### src/rtl/hci_system_bank_arbiter.sv
// rtl/hci_system_bank_arbiter.sv - per-bank TCDM arbiter: high-priority port, round-robin low ports, starvation guard
module hci_system_bank_arbiter #(
  parameter int N_REQ                = 10,
  parameter int HI_IDX               = 8,
  parameter int MAX_STALL            = 4,
  parameter int AW                   = 11,
  parameter int DW                   = 32,
  parameter bit FILTER_WRITE_R_VALID = 1'b0,
  localparam int IW = $clog2(N_REQ),
  localparam int SW = $clog2(MAX_STALL + 1)
) (
  input  logic                  clk_i,
  input  logic                  rst_ni,
  input  logic [N_REQ-1:0]      req_i,
  output logic [N_REQ-1:0]      gnt_o,
  input  logic [N_REQ*AW-1:0]   add_i,
  input  logic [N_REQ-1:0]      wen_i,
  input  logic [N_REQ*DW/8-1:0] be_i,
  input  logic [N_REQ*DW-1:0]   data_i,
  output logic [N_REQ-1:0]      r_valid_o,
  output logic [DW-1:0]         r_data_o,
  output logic                  mem_req_o,
  output logic                  mem_wen_o,
  output logic [AW-1:0]         mem_add_o,
  output logic [DW/8-1:0]       mem_be_o,
  output logic [DW-1:0]         mem_wdata_o,
  input  logic [DW-1:0]         mem_rdata_i,
  output logic [SW-1:0]         stall_cnt_o
);

  if (N_REQ < 2 || HI_IDX < 0 || HI_IDX >= N_REQ || MAX_STALL < 1) begin : g_bad_params
    $error("hci_system_bank_arbiter: illegal N_REQ/HI_IDX/MAX_STALL");
  end

  localparam logic [N_REQ-1:0] HI_MASK = N_REQ'(1) << HI_IDX;

  logic [IW-1:0]    rr_q, rr_d;
  logic [SW-1:0]    stall_q, stall_d;
  logic [N_REQ-1:0] r_valid_q, r_valid_d;
  logic [N_REQ-1:0] lo_req;
  logic             lo_pend, hi_win, lo_win, any_win;
  logic [IW-1:0]    lo_idx, win_idx;

  assign lo_req  = req_i & ~HI_MASK;
  assign lo_pend = |lo_req;

  // Walk downward so the last hit is the first requester at or after rr_q.
  always_comb begin
    lo_idx = '0;
    for (int i = N_REQ - 1; i >= 0; i--) begin
      if (lo_req[(int'(rr_q) + i) % N_REQ]) begin
        lo_idx = IW'((int'(rr_q) + i) % N_REQ);
      end
    end
  end

  assign hi_win  = rst_ni & req_i[HI_IDX] & (~lo_pend | (stall_q < SW'(MAX_STALL)));
  assign lo_win  = rst_ni & ~hi_win & lo_pend;
  assign any_win = hi_win | lo_win;
  assign win_idx = hi_win ? IW'(HI_IDX) : lo_idx;

  assign gnt_o       = any_win ? (N_REQ'(1) << win_idx) : '0;
  assign mem_req_o   = rst_ni & (|req_i);
  assign mem_add_o   = any_win ? add_i[win_idx*AW +: AW] : '0;
  assign mem_wen_o   = any_win ? wen_i[win_idx] : 1'b0;
  assign mem_be_o    = any_win ? be_i[win_idx*(DW/8) +: DW/8] : '0;
  assign mem_wdata_o = any_win ? data_i[win_idx*DW +: DW] : '0;

  always_comb begin
    rr_d      = rr_q;
    stall_d   = '0;
    r_valid_d = gnt_o & (FILTER_WRITE_R_VALID ? wen_i : {N_REQ{1'b1}});
    if (lo_win) begin
      rr_d = (lo_idx == IW'(N_REQ - 1)) ? '0 : lo_idx + 1'b1;
    end else if (hi_win && lo_pend) begin
      stall_d = (stall_q == SW'(MAX_STALL)) ? stall_q : stall_q + 1'b1;
    end
  end

  always_ff @(posedge clk_i) begin
    if (!rst_ni) begin
      rr_q      <= '0;
      stall_q   <= '0;
      r_valid_q <= '0;
    end else begin
      rr_q      <= rr_d;
      stall_q   <= stall_d;
      r_valid_q <= r_valid_d;
    end
  end

  // A response owed to the grant just before reset must never be seen.
  assign r_valid_o   = rst_ni ? r_valid_q : '0;
  assign r_data_o    = (|r_valid_o) ? mem_rdata_i : '0;
  assign stall_cnt_o = stall_q;

endmodule

### config.mk
export PLATFORM = ihp-sg13g2
export DESIGN_NAME = hci_system_bank_arbiter
export DESIGN_NICKNAME = d
export VERILOG_FILES = /design/src/rtl/hci_system_bank_arbiter.sv
export SDC_FILE = /design/constraint.sdc
export NUM_CORES = 1
export LEC_CHECK = 0
export ABC_AREA = 1
export BUFFER_PORTS_ARGS = -buffer_cell sg13g2_buf_1
export CAP_MARGIN = 15
export CORE_AREA = 18 18 259 142
export DETAILED_ROUTE_END_ITERATION = 16
export DIE_AREA = 0 0 277 160
export MAX_ROUTING_LAYER = Metal4
export PLACE_DENSITY = 0.94
export SYNTH_ARGS = -nofsm -noshare
export SYNTH_HDL_FRONTEND = slang
export SYNTH_SLANG_ARGS = --single-unit
export TNS_END_PERCENT = 20
### constraint.sdc
create_clock -name clk_i -period 9.4 [get_ports clk_i]
set_input_delay 2.82 -clock clk_i [delete_from_list [all_inputs] [get_ports clk_i]]
set_output_delay 2.82 -clock clk_i [all_outputs]
set_load 0.03 [all_outputs]
==> qor.csv <==
metric,value,unit
grt_overflow,0,
syn_to_final_growth,30.96,%
n_tap_cell,0,
cts_buffer_depth,2,
n_antenna_cell,0,
layout_commonest_cell,buf_1,
hp-class,register to register,
yosys_warnings,1,
rsz0062_at_grt,false,
clock_skew,0.003776,ns
worstPathRequired,6.58,ns
fp.dieH,160,um
die_area,44320,um2
cts_num_sinks,17,
criticalPathCategory,input pin to output pin,
critPathMaxFanout,8,
drv_fanout,0,
max-slew-margin-rel,80.25,%
drtAntennaViolNets,0,
ctsRootBufferMaster,buf_8,
finalHoldViolCount,0,
post-route-period-util,92.13,%
grt_max_degree,9,
portBuffers,627,
firstDrtPassIters,6,
syn_avg_cell_area,9.871,um2
nFillCells,1783,
setup_tns,0,ns
finalWeightedCongestion,0.8807,
synth_seq_cells,17,
grt_pass1_wl,86840,um
drc,0,
nNetsFinal,2516,
hold_buffers,0,
arrival,5.84,ns
core_area,29090,um2
via_per_inst,6.104,
cts_made_buffers,5,
maxCapViolCount,0,
crit_slowest_cell,nand2_1,
grt_pass1_vias,11420,
syn-instance-count,1308,
ios,628,
cp_num_buf_inv,5,
vias,12170,
insertion_delay,0.14,ns
max_freq,0.1155,GHz
worst_pin_slew,0.4952,ns
cpLargestDelayFamily,simple AND/OR/NAND/NOR gates,
cts_resized,0,
drive_gt1_share,8.630,%
outcome,completed,
clkSlewWorstSetupHoldPaths,0.03,ns
synth_cell_types,32,
finalCriticalPeriod,8.660,ns
drt_wl_total,59700,um
setup_viol,0,
htreeDepth,2,
cts_setup_buffers,0,
start_util,44.39,%
max_stage_delay,0.28,ns
die_w,277,um
mostFrequentLayoutCells,"751 x buf_1, 341 x nand2_1, 117 x nand3_1",
grt_usage,23.34,%
drt_iter0_drc,1276,
start_kind,input pin,
path_common_cell,nand2_2,
detailed_place_hpwl,53660,um
routedWlPerCell,29.95,um
cp-end-kind,output pin,
slew_violations,0,
netlist_area,12910,um2
ys_seq_area_share,6.452,%
floorplan.rows,32,
antenna_found_initial,0,
tritoncts,built,
-- kinds of logic after synthesis --
family          Yosys count  share of synthesized area (%)
simple gates            771                          50.30
xor+xnor                  2                         0.2249
compound gates          305                          24.09
buf+inv                 212                          18.88
other cells               1                        0.05623
flops                    17                          6.452
-- path summary, 6_finish.rpt --
path,endpoint,slack [ns],cells past startpoint,startpoint
min reg2reg,stall_cnt_o[0],0.30,1,stall_cnt_o[0]
max,mem_be_o[3],0.74,27,req_i[6]
min,stall_cnt_o[0],0.30,1,stall_cnt_o[0]
max reg2reg,r_valid_q[1],5.99,26,rr_q[2]
-- per-stage QoR --
stage          worst slack, ns  cell area, um2  hold WS (ns)  instances  utilization [%]
2_1_floorplan            1.848           13030        0.3603       1324                -
3_3_place_gp             1.027           16770        0.2728       1985            57.67
3_5_place_dp            0.8517           16770        0.2888       1985            57.67
4_1_cts                 0.8425           16910        0.2981       1993            58.13
5_1_grt                 0.5062           16910        0.3143       1993            58.13
6_report                0.7400           16910        0.2960       1993            58.13
-- per-layer routing --
metal	GRT usage [%]	vias to the layer above	wire (um)
Metal5	-	-	0
Metal4	1.131	0	5925
Metal3	27.62	1022	27190
Metal2	40.06	5487	26580
Metal1	-	5657	-
-- Yosys cell counts (all sizes together) --
master,number,share of area (%)
nand4,5,0.42
a22oi,99,8.3
nor2b,86,6.1
xnor2,1,0.11
nand2,439,27
o21ai,74,5.2
a21o,1,0.098
xor2,1,0.11
dfrbpq,17,6.5
inv,119,5.5
nor3,8,0.56
nor2,98,5.9
a21oi,131,10
nor4,7,0.76
buf,93,13
tiehi,1,0.056
nand3b,1,0.098
nand3,117,8.2
nand2b,10,0.79
-- registers in the layout (all words and copies together), names as in the netlist --
name	cells
r_valid_q	10
rr_q	4
stall_cnt_o	3
-- worst register-to-register path, stage by stage, from the launching register on --
cell      delay [ns]
dfrbpq_1        0.29
buf_1           0.23
xor2_1          0.28
a21oi_2         0.16
inv_2           0.05
a21oi_1         0.08
o21ai_1         0.12
nand2_2         0.09
nand2_1         0.10
nand2_1         0.10
inv_1           0.08
nand2_1         0.08
nand2_2         0.04
nand2_2         0.05
nand2_2         0.03
nand2_2         0.04
nand2_2         0.04
nand2b_2        0.04
nand2_2         0.04
nand2_2         0.10
nor2_2          0.11
nor2b_2         0.24
buf_1           0.17
buf_1           0.20
buf_1           0.25
inv_2           0.11
nor4_2          0.15
-- layout make-up --
| type | count | area [um2] | area share [%] |
|---|---|---|---|
| multi-input combinational | 1078 | 9634 | 56.98 |
| clock inverter | 3 | 16.33 | 0.09658 |
| inverter | 119 | 705.8 | 4.174 |
| timing repair buffer | 754 | 5478 | 32.40 |
| tie | 17 | 123.4 | 0.7297 |
| clock buffer | 5 | 117.9 | 0.6975 |
| sequential | 17 | 832.8 | 4.925 |
Power is left out: the tool's default activity adds up to more than one toggle a clock period on the data nets, which glitch-free logic cannot reach.
